### config.mk
export PLATFORM = ihp-sg13g2
export DESIGN_NAME = ps2_kbd_rx_fifo
export DESIGN_NICKNAME = d
export VERILOG_FILES = /design/src/rtl/ps2_kbd_rx_fifo.sv
export SDC_FILE = /design/constraint.sdc
export NUM_CORES = 1
export LEC_CHECK = 0
export BUFFER_PORTS_ARGS = -buffer_cell sg13g2_buf_2
export CAP_MARGIN = 25
export CORE_AREA = 35 35 214 217
export CTS_CLUSTER_SIZE = 6
export DETAILED_ROUTE_END_ITERATION = 8
export DIE_AREA = 0 0 249 252
export SETUP_SLACK_MARGIN = 0.5
export SLEW_MARGIN = 20
export SYNTH_ARGS = -nofsm -noshare
export SYNTH_HDL_FRONTEND = slang
export SYNTH_SLANG_ARGS = --single-unit
### constraint.sdc
create_clock -name clk -period 1.5 [get_ports clk]
set_clock_uncertainty 0.15 [all_clocks]
set_input_delay 0.15 -clock clk [delete_from_list [all_inputs] [get_ports clk]]
set_output_delay 0.15 -clock clk [all_outputs]
set_load 0.02 [all_outputs]
### src/rtl/ps2_kbd_rx_fifo.sv
// PS/2 keyboard receiver: synchronises ps2_clk/ps2_data, deserialises
// 11-bit frames, folds E0/F0 prefixes into {ext, brk, code} events and
// buffers them in a power-of-two first-word-fall-through FIFO.
//
// Ports:
//   clk        system clock
//   clrn       synchronous active-low reset
//   ps2_clk    PS/2 clock from keyboard (async)
//   ps2_data   PS/2 data from keyboard (async)
//   nextdata_n active-low pop, honoured when ready is high
//   data       head-of-FIFO scan code
//   ext        head event had an E0 prefix
//   brk        head event had an F0 prefix (key release)
//   ready      FIFO non-empty
//   overflow   sticky: an event was dropped on a full FIFO
//   frame_err  one-cycle pulse on a bad frame or a mid-frame timeout
//
// Optional build macro PS2_TYPEMATIC_FILTER_EN: discard make events that
// repeat the last pushed make {ext, code} (typematic auto-repeat).

module ps2_kbd_rx_fifo #(
   parameter int FIFO_DEPTH  = 8,
   parameter int TIMEOUT_CYC = 50000,
   parameter int SYNC_STAGES = 3
) (
   input  logic       clk,
   input  logic       clrn,
   input  logic       ps2_clk,
   input  logic       ps2_data,
   input  logic       nextdata_n,
   output logic [7:0] data,
   output logic       ext,
   output logic       brk,
   output logic       ready,
   output logic       overflow,
   output logic       frame_err
);

   localparam int AW = $clog2(FIFO_DEPTH);
   localparam int TW = (TIMEOUT_CYC > 1) ? $clog2(TIMEOUT_CYC) : 1;
   localparam logic [TW-1:0] TMO_MAX = TW'(TIMEOUT_CYC - 1);

   // ------------------------------------------------------------------
   // Input synchronisers and falling-edge strobe
   // ------------------------------------------------------------------
   logic [SYNC_STAGES-1:0] clk_sync;
   logic [SYNC_STAGES-1:0] dat_sync;
   logic                   clk_prev;
   logic                   strobe;
   logic                   bit_in;

   // Reset to the idle-high line level so reset release never
   // fabricates a falling edge.
   always_ff @(posedge clk) begin
      if (!clrn) begin
         clk_sync <= '1;
         dat_sync <= '1;
         clk_prev <= 1'b1;
      end else begin
         clk_sync <= {clk_sync[SYNC_STAGES-2:0], ps2_clk};
         dat_sync <= {dat_sync[SYNC_STAGES-2:0], ps2_data};
         clk_prev <= clk_sync[SYNC_STAGES-1];
      end
   end

   assign strobe = clk_prev & ~clk_sync[SYNC_STAGES-1];
   assign bit_in = dat_sync[SYNC_STAGES-1];

   // ------------------------------------------------------------------
   // Frame FSM
   // ------------------------------------------------------------------
   typedef enum logic [1:0] {
      IDLE  = 2'd0,
      SHIFT = 2'd1,
      CHECK = 2'd2
   } state_t;

   state_t          state;
   logic [3:0]      bit_cnt;
   logic [9:0]      frame;
   logic [TW-1:0]   tmo_cnt;
   logic            frame_ok;
   logic            ext_pend;
   logic            brk_pend;
   logic            is_e0;
   logic            is_f0;

   assign is_e0 = (frame[7:0] == 8'hE0);
   assign is_f0 = (frame[7:0] == 8'hF0);

   // Frame bits shift in from the top. Before the stop strobe, the
   // 8 data bits plus parity sit in frame[9:1], so the verdict is
   // registered on that strobe and frame_err lands in the CHECK cycle.
   always_ff @(posedge clk) begin
      if (!clrn) begin
         state     <= IDLE;
         bit_cnt   <= '0;
         frame     <= '0;
         tmo_cnt   <= '0;
         frame_ok  <= 1'b0;
         frame_err <= 1'b0;
         ext_pend  <= 1'b0;
         brk_pend  <= 1'b0;
      end else begin
         frame_err <= 1'b0;
         unique case (state)
            IDLE: begin
               tmo_cnt <= '0;
               if (strobe && !bit_in) begin
                  state   <= SHIFT;
                  bit_cnt <= 4'd1;
               end
            end
            SHIFT: begin
               if (strobe) begin
                  tmo_cnt <= '0;
                  frame   <= {bit_in, frame[9:1]};
                  if (bit_cnt == 4'd10) begin
                     state     <= CHECK;
                     frame_ok  <= bit_in & (^frame[9:1]);
                     frame_err <= ~(bit_in & (^frame[9:1]));
                  end else begin
                     bit_cnt <= bit_cnt + 4'd1;
                  end
               end else if (tmo_cnt == TMO_MAX) begin
                  // Stalled frame: drop it, keep any prefix state.
                  state     <= IDLE;
                  frame_err <= 1'b1;
               end else begin
                  tmo_cnt <= tmo_cnt + 1'b1;
               end
            end
            CHECK: begin
               state <= IDLE;
               if (!frame_ok) begin
                  ext_pend <= 1'b0;
                  brk_pend <= 1'b0;
               end else if (is_e0) begin
                  ext_pend <= 1'b1;
               end else if (is_f0) begin
                  brk_pend <= 1'b1;
               end else begin
                  ext_pend <= 1'b0;
                  brk_pend <= 1'b0;
               end
            end
            default: state <= IDLE;
         endcase
      end
   end

   // ------------------------------------------------------------------
   // Event generation and optional typematic filter
   // ------------------------------------------------------------------
   logic       evt_en;
   logic [9:0] evt;
   logic       push;

   assign evt_en = (state == CHECK) & frame_ok & ~is_e0 & ~is_f0;
   assign evt    = {ext_pend, brk_pend, frame[7:0]};

`ifdef PS2_TYPEMATIC_FILTER_EN
   logic       rec_vld;
   logic [8:0] rec;
   logic       repeat_hit;

   assign repeat_hit = rec_vld & ~brk_pend & (rec == {ext_pend, frame[7:0]});
   assign push       = evt_en & ~repeat_hit;

   // A break forgets the held key so the next press of it is pushed.
   always_ff @(posedge clk) begin
      if (!clrn) begin
         rec_vld <= 1'b0;
         rec     <= '0;
      end else if (evt_en) begin
         if (brk_pend) begin
            rec_vld <= 1'b0;
         end else begin
            rec_vld <= 1'b1;
            rec     <= {ext_pend, frame[7:0]};
         end
      end
   end
`else
   assign push = evt_en;
`endif

   // ------------------------------------------------------------------
   // Event FIFO
   // ------------------------------------------------------------------
   logic [9:0]    mem [FIFO_DEPTH];
   logic [AW:0]   wp;
   logic [AW:0]   rp;
   logic          empty;
   logic          full;
   logic          pop;
   logic [AW-1:0] rd_idx;

   assign empty = (wp == rp);
   assign full  = (wp[AW] != rp[AW]) && (wp[AW-1:0] == rp[AW-1:0]);
   assign pop   = ~nextdata_n & ~empty;

   // A pop in the same cycle frees the slot the push needs.
   always_ff @(posedge clk) begin
      if (!clrn) begin
         wp       <= '0;
         rp       <= '0;
         overflow <= 1'b0;
         for (int i = 0; i < FIFO_DEPTH; i++) begin
            mem[i] <= '0;
         end
      end else begin
         if (pop) begin
            rp <= rp + 1'b1;
         end
         if (push) begin
            if (!full || pop) begin
               mem[wp[AW-1:0]] <= evt;
               wp              <= wp + 1'b1;
            end else begin
               overflow <= 1'b1;
            end
         end
      end
   end

   // When empty, present the most recently popped entry.
   assign rd_idx = empty ? (rp[AW-1:0] - AW'(1)) : rp[AW-1:0];
   assign {ext, brk, data} = mem[rd_idx];
   assign ready = ~empty;

endmodule

Word level (Yosys, flattened, before mapping)
Memories as Yosys holds them, arrays and structs flattened.
Index checks and enable logic that the tools add are counted.
{ "op_classes": {"muxes": 30, "n_eq_ne": 17, "reduce_logical": 19, "n_bitwise": 13, "add_sub_neg": 5} }
{ "ops": {"columns": ["operator", "count"], "rows": [
  ["$mux W16", 2],
  ["$pmux W16 S2", 1],
  ["$add A16 B1 Y16 const B", 1],
  ["$eq A16 B16 Y1 const B", 1],
  ["$eq A8 B8 Y1 const B", 2],
  ["$mux W1", 15],
  ["$reduce_and A2 Y1", 7],
  ["$add A4 B1 Y4 const B", 3],
  ["$mux W4", 3],
  ["$ne A3 B3 Y1 const B", 4],
  ["$mux W10", 1],
  ["$reduce_or A10 Y1", 1],
  ["$reduce_xor A9 Y1", 1],
  ["$mux W2", 4],
  ["$ne A2 B2 Y1 const B", 4],
  ["$pmux W4 S2", 1],
  ["$not A1 Y1", 7],
  ["$and A1 B1 Y1", 6],
  ["$mux W3", 2],
  ["$reduce_and A3 Y1", 2],
  ["$eq A4 B4 Y1", 1],
  ["$eq A4 B4 Y1 const B", 1],
  ["$pmux W2 S2", 1],
  ["$reduce_and A4 Y1", 1],
  ["10 further kinds", 12]
]} }
{ "word_totals": {"regBits": 52, "ram_bits": 80, "inputBits": 5, "out_inout_bits": 13, "wordCells": 99, "memories": 1} }
{ "mem_list": {"columns": ["name", "depth", "width", "rd", "rd_ports_with_merged_regs", "wr", "line", "source"], "rows": [
  ["mem", 8, 10, 1, 0, 8, "191", "logic [9:0] mem [FIFO_DEPTH];"]
]} }

Longest topological paths before layout
Gate-level depths: netlist of run 1.
{ "depth": {"depth_word": 10, "depth_mapped": 11, "depth_no_buf": 7} }

Least setup slack after synthesis of run 1
OpenSTA, ideal clock, no wires.
{ "synth_path": {"kind": "reg2out", "start": "reg rp[1]", "end": "out brk", "arrival_time_ps": 1310, "n_path_buf": 4, "t_required_ps": 1200, "slack_ps": -110, "path_stages_with_launch": 12, "path_cell_list": "dfrbpq_1 -> buf_8 -> xor2_1 -> nor4_1 -> buf_2 -> inv_1 -> buf_4 -> buf_2 -> nand2_1 -> o21ai_1 -> a21o_1 -> a221oi_1"} }
{ "synth_via": {"elab_chain_cells": 3} }
{ "synth_rtl": {"columns": ["item", "line", "source"], "rows": [
  ["start, declared", "193", "logic [AW:0] rp;"],
  ["start signal, assigned", "214", "rp <= rp + 1'b1;"],
  ["$sub A3 B1 Y3 or $eq A4 B4 Y1 (tied branches)", "228, 199", null],
  ["$mux W3 *", "228", "assign rd_idx = empty ? (rp[AW-1:0] - AW'(1)) : rp[AW-1:0];"],
  ["$mem_v2 Z8 W10 *", null, null],
  ["end, declared", "33", "output logic brk,"]
]} }
Every way passes the cells marked *; elsewhere a longest branch is shown, timed or not.

Final worst setup path of run 1
{ "layout_path": {"start": "reg rp[2]", "end": "out brk"} }
Same word-level chain as after synthesis.

==> impl_metrics.ini, run 1 <==
[status]
status = finished with violations
violations = fanout limit, setup timing

[cells_and_area]
seqCellArea_sq_um = 6506
drive_above_1_share_pct = 22.93
area_delta_synth_final_pct = 36.74
utilization_pct = 60.92
fin_cells = 1217
n_fill_cell = 1553
diodes = 0
fin_area_sq_um = 19330
multi_input_area_sq_um = 7071
nNetsFinal = 1219
final_common_cell = tiehi
final_cell_mix = 132 x tiehi, 122 x buf_1, 110 x dfrbpq_1, 102 x mux2_1, 101 x and2_1

[critical_path]
cp.required_ns = 1.20
crit_path_max_fanout = 3
critPathArrivalTime_ns = 1.76
critPathKind = flip-flop to primary output
r2r_cells = 17
reg2reg_to = rp[3]
start_kind = flip-flop
reg2reg_from = wp[1]
end_kind = primary output
rrSetupSlack_ns = -0.42

[cts]
clock_latency_ns = 0.37
path_clk_slew_ns = 0.03
clkSinkCount = 132
cts_tree = done
cts-htree-levels = 5
numCtsBuffers = 49
clockBufferDepth = 3
clockRootBuffer = buf_8

[placed_design]
hpwl_microns = 19950
place.port_buffers = 17
place_congestion = 0.4682
dp_cells = 1085
post_dp_cell_area_sq_um = 16030

[pwr]
peakVddDrop_mv = 9.528
power_density_nw_per_um2 = 485.1
clkPwrFrac_pct = 47.9
pwr-share-seq_pct = 50.8
finalPower_mw = 9.374
power_switching_share_pct = 14.96
power_frac_comb_pct = 1.3
p_sw_mw = 1.403
leakage_nw = 928.2
p_int_mw = 7.971

[routing]
dr.pass1.iters = 4
ant_nets = 0
num_vias = 6824
metal3_length_microns = 12170
wl_metal2_microns = 16140
drtIter0Drc = 344
dr_wl_metal4_microns = 867
via_per_inst = 5.607
drc = 0
wl_per_cell_microns = 23.98
postRouteWirelength_microns = 29180

[synth]
synth_area_sq_um = 14130
synth_area_per_cell_sq_um = 16.47
synth-seq-area-share_pct = 45.76
ys_warn_count = 1
synth-seq-cells = 132
yosys.cell_types.count = 30
netlist_instances = 858

[sta]
finalCriticalPeriod_ns = 2.063
worstMarginPinSlew_ns = 0.2321
rsz0062_at_grt = yes
final-max-slew-violation-count = 0
slew_headroom_pct = 90.74
fmax_mhz = 484.6
fanout_violations = 1
hold-worst-slack_ns = 0.1013
layout_worst_path_cycle_share_pct = 137.6
hold_viol_final = 0
setup_ws_ns = -0.5635
setup_viol = 100

[floorplanning]
ios = 18
dieArea_sq_um = 62750
core_sq_um = 31720
die_w_microns = 249
die_y_microns = 252
fp-row-count = 47
initial_core_util_pct = 44.55
num_tap_cells = 0

[global_route]
gr-total-overflow = 0
gr-usage-all-layers_pct = 5.998
grt_pass1_vias = 6825
grt_pass1_wl_microns = 44660
antenna_found_initial = 0
grt_max_degree = 17

[min_path]
hold_end = frame[2]
hold_start = clrn
holdPathStages = 5
hold_path.class = primary input to flip-flop

[job]
max-cap-violations = 0
-- kinds of logic (layout without fill, tap and decap cells) --
group,count (synthesis),count (layout),share of synthesized area (%)
simple gates,329,329,20.29
other cells,1,132,0.05136
compound gates,148,148,10.80
buf+inv,115,343,6.830
xor+xnor,31,31,3.184
mux,102,102,13.10
flops,132,132,45.76
-- critical path, cell delays in order, from the launching register on --
cell      delay (ns)
dfrbpq_2        0.19
xor2_1          0.12
nor4_2          0.17
buf_2           0.13
inv_2           0.05
nor4_2          0.15
buf_2           0.15
a221oi_1        0.08
a22oi_1         0.14
a221oi_1        0.09
buf_2           0.13
-- flip-flops by register name (all words and copies together) (netlist names), 2 cells and up --
| signal | count |
|---|---|
| tmo_cnt | 16 |
| rp | 4 |
| dat_sync | 3 |
| clk_sync | 3 |
| wp | 4 |
| mem | 80 |
| frame | 10 |
| bit_cnt | 4 |
| state | 2 |
-- worst max-delay path by stage --
stage	startpoint	to	slack (ns)	cells past startpoint
after floorplan	rp[2]	data[1]	-0.08	11
after global placement	rp[2]	brk	-0.25	11
after detailed placement	rp[2]	data[1]	-0.27	10
after CTS	wp[1]	data[2]	-0.57	11
after global routing	rp[2]	ext	-0.71	10
final	rp[2]	brk	-0.56	10
-- synthesized netlist by cell type --
| library cell | count | share of area [%] |
|---|---|---|
| buf_8 | 7 | 1.2 |
| and4_1 | 1 | 0.10 |
| and3_1 | 2 | 0.18 |
| nand2b_1 | 11 | 0.71 |
| a21oi_1 | 53 | 3.4 |
| mux2_1 | 102 | 13 |
| or2_1 | 1 | 0.064 |
| nand4_1 | 11 | 0.85 |
| nor2b_1 | 14 | 0.90 |
| tiehi | 1 | 0.051 |
| a21o_1 | 16 | 1.4 |
| and2_1 | 105 | 6.7 |
| a221oi_1 | 21 | 2.2 |
| xnor2_1 | 19 | 2.0 |
| nor4_1 | 8 | 0.62 |
| nand2_1 | 39 | 2.0 |
| nor2b_2 | 1 | 0.090 |
| inv_1 | 28 | 1.1 |
| a22oi_1 | 6 | 0.46 |
| xor2_1 | 12 | 1.2 |
| nand3_1 | 25 | 1.6 |
| buf_2 | 21 | 1.3 |
| nor2_1 | 67 | 3.4 |
| dfrbpq_1 | 132 | 46 |
| nor3_1 | 38 | 2.4 |
| or4_1 | 1 | 0.10 |
| buf_1 | 55 | 2.8 |
| nand3b_1 | 5 | 0.45 |
| buf_4 | 4 | 0.41 |
| o21ai_1 | 52 | 3.3 |
-- area by class of cell --
class	instances	share of cell area [%]
Sequential cell	132	33.67
Multi-Input combinational cell	610	36.59
Clock buffer	50	7.821
Timing Repair Buffer	261	16.04
Inverter	28	0.8168
Tie cell	132	4.957
Clock inverter	4	0.1127
-- stage by stage --
step | setup WS (ns) | TNS (ns)
2_1_floorplan | -0.07619 | -0.5362
3_3_place_gp | -0.2482 | -10.85
3_5_place_dp | -0.2714 | -12.72
4_1_cts | -0.5670 | -20.46
5_1_grt | -0.7118 | -37.22
6_report | -0.5635 | -25.67
-- routing by layer --
layer | up-vias | track usage [%] | part of all wire, %
Metal5 | - | 0 | 0.027
Metal4 | 4 | 0.06027 | 3.0
Metal1 | 3615 | - | -
Metal3 | 179 | 9.477 | 42
Metal2 | 3026 | 14.95 | 55
-- repair_timing --
action | CTS | global route
endpoints found under the hold margin | 16 | 0
endpoints found under the setup margin | 137 | 143
setup buffers | 42 | 30
resized for setup | 127 | 61
hold buffers | 6 | 0
pin swaps | 72 | 42
-- power by group through the flow --
stage / Sequential (mW) / Combinational (mW) / Clock (mW)
floorplan: 4.80 / 0.0652 / 0
global placement: 4.80 / 0.0880 / 0
detailed placement: 4.80 / 0.0883 / 0
CTS: 4.76 / 0.114 / 4.53
global route: 4.76 / 0.140 / 4.70
finish: 4.76 / 0.124 / 4.49
Note: power is estimated with default switching activity, not from simulation.
==> run 2: changes to the inputs <==
clock period = 2.3 ns   (was 1.5 ns; I/O delays follow)
==> impl_metrics.ini, run 2 (synthesis gave the netlist of run 1 again) <==
[sta]
final-max-slew-violation-count = 0
fanout_violations = 1
rsz0062_at_grt = yes
worstMarginPinSlew_ns = 0.4090
hold_viol_final = 0
finalCriticalPeriod_ns = 2.280
fmax_mhz = 438.6
slew_headroom_pct = 83.69
layout_worst_path_cycle_share_pct = 99.13
setup_viol = 0
fin_setup_tns_ns = 0

[min_path]
hold_path.class = flip-flop to flip-flop
hold_end = dat_sync[2]
hold_start = dat_sync[1]
holdPathStages = 1

[critical_path]
rrSetupSlack_ns = 0.34
reg2reg_to = mem[3][0]
critPathKind = flip-flop to primary output
reg2reg_from = wp[1]
slowest_delay_ns = 0.24
end_kind = primary output
slowest_stage = nor4_2
cp.required_ns = 1.92
r2r_cells = 13
crit_path_max_fanout = 7
crit_chain = xor2_1 -> nor4_2 -> buf_2 -> buf_8 -> buf_16 -> buf_16 -> a21oi_1 -> o21ai_1 -> a22oi_1 -> a221oi_1 -> buf_2
critPathArrivalTime_ns = 1.90
start_kind = flip-flop

[cells_and_area]
fin_area_sq_um = 17870
diodes = 0
final_cell_mix = 132 x tiehi, 126 x dfrbpq_1, 104 x and2_1, 102 x mux2_1, 80 x buf_1
reg.largest.list = mem: 80 flops, tmo_cnt: 16 flops, frame: 10 flops
nNetsFinal = 1124
drive_above_1_share_pct = 14.01
top_register = mem
largest_register_ffs = 80
utilization_pct = 56.33
area_delta_synth_final_pct = 26.43
final_common_cell = tiehi

[routing]
postRouteWirelength_microns = 27960
ant_nets = 0
via_per_inst = 5.837
num_vias = 6543
drc = 0
drtIter0Drc = 456
wl_per_cell_microns = 24.94
dr.pass1.iters = 4

[pwr]
leakage_nw = 990.8
finalPower_mw = 6.098
peakVddDrop_mv = 6.783
power_density_nw_per_um2 = 341.3

[cts]
path_clk_slew_ns = 0.02
cts_tree = done
clock_latency_ns = 0.38
clkSinkCount = 132
numCtsBuffers = 49
clockBufferDepth = 3
clockRootBuffer = buf_8
cts-htree-levels = 5

[floorplanning]
fp-row-count = 47
ios = 18
core_sq_um = 31720
dieArea_sq_um = 62750
num_tap_cells = 0
die_y_microns = 252
initial_core_util_pct = 44.55
die_w_microns = 249

[global_route]
gr-total-overflow = 0
grt_pass1_wl_microns = 43610
grt_pass1_vias = 6570
grt_util_metal4_pct = 0.1473
grt_max_degree = 17
grt_util_metal3_pct = 9.276
gr-usage-all-layers_pct = 5.884
antenna_found_initial = 0
grtUsagemetal2_pct = 14.60
busiest_layer = Metal2

[job]
max-cap-violations = 0

[placed_design]
place.port_buffers = 17
hpwl_microns = 19490
post_dp_cell_area_sq_um = 15180
place_congestion = 0.4582

[status]
violations = fanout limit
status = finished with violations
run 2: worst max-delay path by stage:
| stage | from | endpoint | slack [ns] |
|---|---|---|---|
| after CTS | rp[0] | data[5] | 0.08 |
| final | wp[1] | data[4] | 0.02 |
| after detailed placement | wp[1] | data[5] | 0.20 |
| after global routing | rp[0] | data[4] | -0.13 |
| after global placement | wp[1] | data[6] | 0.23 |
| after floorplan | rp[1] | brk | 0.61 |
run 2: layout make-up:
cell class                 instances  area, sq um
clock inverter                     4        21.77
tie                              132        958.0
timing repair buffer             166         1952
sequential                       132         6477
inverter                          28        161.5
multi-input combinational        610         6793
clock buffer                      49         1504
fill                            1685        13850
run 2: metal layers:
layer / wire length, microns / part of all wire (%)
Metal4: 1103 / 3.9
Metal5: 2 / 0.0072
Metal3: 11850 / 42
Metal2: 15010 / 54
run 2: stage by stage:
stage               hold slack (ns)  std cells  worst slack, ns
floorplan                    0.1026        989           0.6100
global placement             0.1049       1022           0.2324
detailed placement           0.1070       1022           0.1956
CTS                          0.1124       1103          0.08170
global route                 0.1273       1121          -0.1316
finish                       0.1108       1121          0.01996
run 2: worst max-delay path, delay by kind of cell (launching register included):
family                    cells  cell delay (ns)
AOI/OAI and AO/OA             4             0.43
buffers and inverters         5             0.53
DFF                           1             0.21
and+or+nand+nor               1             0.24
xor gates and xnor gates      1             0.13
run 2: timing repair:
action,4_1_cts,5_1_grt
endpoints found under the hold margin,6,0
setup buffers,24,18
pin swaps,23,33
hold buffers,4,0
setup endpoints to repair,91,84
gates resized for setup,87,43
cloned,0,0
run 2: power by group:
group | switching (mW) | internal [mW]
Combinational | 0.0510 | 0.0137
Clock | 0.863 | 2.06
Sequential | 0.00147 | 3.10
==> run 3: changes to the inputs <==
CORE_AREA = 35 35 224 227   (was 35 35 214 217)
DIE_AREA = 0 0 259 262   (was 0 0 249 252)
==> impl_metrics.ini, run 3 (synthesis gave the netlist of run 1 again) <==
[cts]
clockRootBuffer = buf_8
cts_tree = done
clock_latency_ns = 0.37
clkSinkCount = 132
clockBufferDepth = 3
path_clk_slew_ns = 0.02
numCtsBuffers = 49
cts-htree-levels = 5

[sta]
hold_viol_final = 0
worstMarginPinSlew_ns = 0.3282
layout_worst_path_cycle_share_pct = 96.03
slew_headroom_pct = 86.91
fanout_violations = 1
finalCriticalPeriod_ns = 2.209
setup_viol = 0
fin_setup_tns_ns = 0
fmax_mhz = 452.8
rsz0062_at_grt = yes
final-max-slew-violation-count = 0

[cells_and_area]
final_cell_mix = 132 x tiehi, 129 x dfrbpq_1, 105 x and2_1, 102 x mux2_1, 79 x buf_1
nNetsFinal = 1112
area_delta_synth_final_pct = 24.15
largest_register_ffs = 80
diodes = 0
fin_cells = 1109
final_common_cell = tiehi
drive_above_1_share_pct = 12.26
top_register = mem
n_fill_cell = 2059
utilization_pct = 49.21
reg.largest.list = mem: 80 flops, tmo_cnt: 16 flops, frame: 10 flops

[min_path]
hold_start = dat_sync[1]
holdPathStages = 1
hold_end = dat_sync[2]
hold_path.class = flip-flop to flip-flop

[critical_path]
cp_num_buf_inv = 5
slowest_stage = nor4_2
cp_top_family = buffers and inverters
cp.required_ns = 1.92
critPathKind = flip-flop to primary output
reg2reg_from = rp[2]
end_kind = primary output
rrSetupSlack_ns = 0.48
crit_path_max_fanout = 5
start_kind = flip-flop
slowest_delay_ns = 0.20
r2r_cells = 11
reg2reg_to = mem[4][5]
crit_chain = xor2_1 -> nor4_2 -> buf_2 -> buf_8 -> buf_16 -> buf_16 -> a21oi_2 -> o21ai_1 -> a22oi_1 -> a221oi_1 -> buf_2
critPathArrivalTime_ns = 1.83

[floorplanning]
die_y_microns = 262
die_w_microns = 259
ios = 18
num_tap_cells = 0
initial_core_util_pct = 39.64
fp-row-count = 50
core_sq_um = 35650
dieArea_sq_um = 67860

[pwr]
power_frac_comb_pct = 1.1
power_switching_share_pct = 14.82
peakVddDrop_mv = 5.689
p_int_mw = 5.180
pwr-share-seq_pct = 51.0
power_density_nw_per_um2 = 346.7
p_sw_uw = 901.6
clkPwrFrac_pct = 47.9
leakage_nw = 1241

[placed_design]
hpwl_microns = 18980
place.port_buffers = 17
dp_cells = 1022
place_congestion = 0.4810

[global_route]
antenna_found_initial = 0
grt_max_degree = 17
gr-usage-all-layers_pct = 5.256
gr-total-overflow = 0
grt_pass1_wl_microns = 42180
grt_pass1_vias = 6564

[routing]
ant_nets = 0
dr.pass1.iters = 5
drc = 0
via_per_inst = 5.709
postRouteWirelength_microns = 26300
wl_per_cell_microns = 23.71
num_vias = 6331
drtIter0Drc = 303

[status]
violations = fanout limit
status = finished with violations

[job]
max-cap-violations = 0
## run 3: cell count changes in the layout (fill, tap and decap cells not counted), sizes merged
cell  before  now
buf      211  199
## run 3: power by group through the flow
stage	combinational [mW]	clock [mW]	sequential [mW]
detailed placement	0.0567	0	3.13
CTS	0.0613	2.94	3.10
global route	0.0750	3.07	3.10
global placement	0.0565	0	3.13
floorplan	0.0419	0	3.13
finish	0.0650	2.91	3.10
## run 3: area by class of cell
type | instances | area (sq um) | share of cell area [%]
clock buffers | 49 | 1504 | 8.573
clock inverters | 4 | 21.77 | 0.1241
inverters | 28 | 154.2 | 0.8790
multi-input cells | 610 | 6766 | 38.56
flip-flops and latches | 132 | 6472 | 36.89
tie cells | 132 | 958.0 | 5.460
repair buffers | 154 | 1669 | 9.514
## run 3: timing repair
item	in CTS	in global routing
setup endpoints to repair	67	80
hold endpoints to repair	4	0
hold buffers	4	0
resized for setup	63	33
setup buffers	17	13
pin swaps	16	27
## run 3: metrics by stage
step | hold slack, ns | setup WS (ns) | power, mW | cell area [sq um]
after global placement | 0.1058 | 0.1551 | 3.185 | 15190
after CTS | 0.1237 | 0.07282 | 6.108 | 17250
after global routing | 0.1315 | -0.05805 | 6.244 | 17550
after floorplan | 0.1026 | 0.6100 | 3.170 | 15080
after detailed placement | 0.1170 | 0.1321 | 3.185 | 15190
final | 0.1211 | 0.09138 | 6.083 | 17550
## run 3: worst max path at each step
stage	slack (ns)	endpoint	depth (start not counted)	startpoint
floorplan	0.61	brk	11	rp[1]
global placement	0.16	data[7]	9	rp[2]
detailed placement	0.13	data[7]	9	rp[2]
CTS	0.07	data[7]	11	rp[2]
global route	-0.06	data[3]	10	wp[3]
finish	0.09	data[7]	11	wp[3]
## run 3: worst register-to-register path: cells and delay by family (launching register included)
kind / cells / stage delay, ns
multiplexers: 1 / 0.20
flip-flops: 1 / 0.20
buffers and inverters: 5 / 0.56
AO/OA/AOI/OAI: 1 / 0.14
XOR/XNOR: 1 / 0.12
AND/OR/NAND/NOR: 3 / 0.33
## run 3: routing by layer
metal	GRT usage (%)	wire, microns	vias up
Metal1	-	-	3408
Metal2	12.38	13650	2768
Metal3	8.812	11790	153
Metal4	0.1503	827	2
Metal5	0	31	-
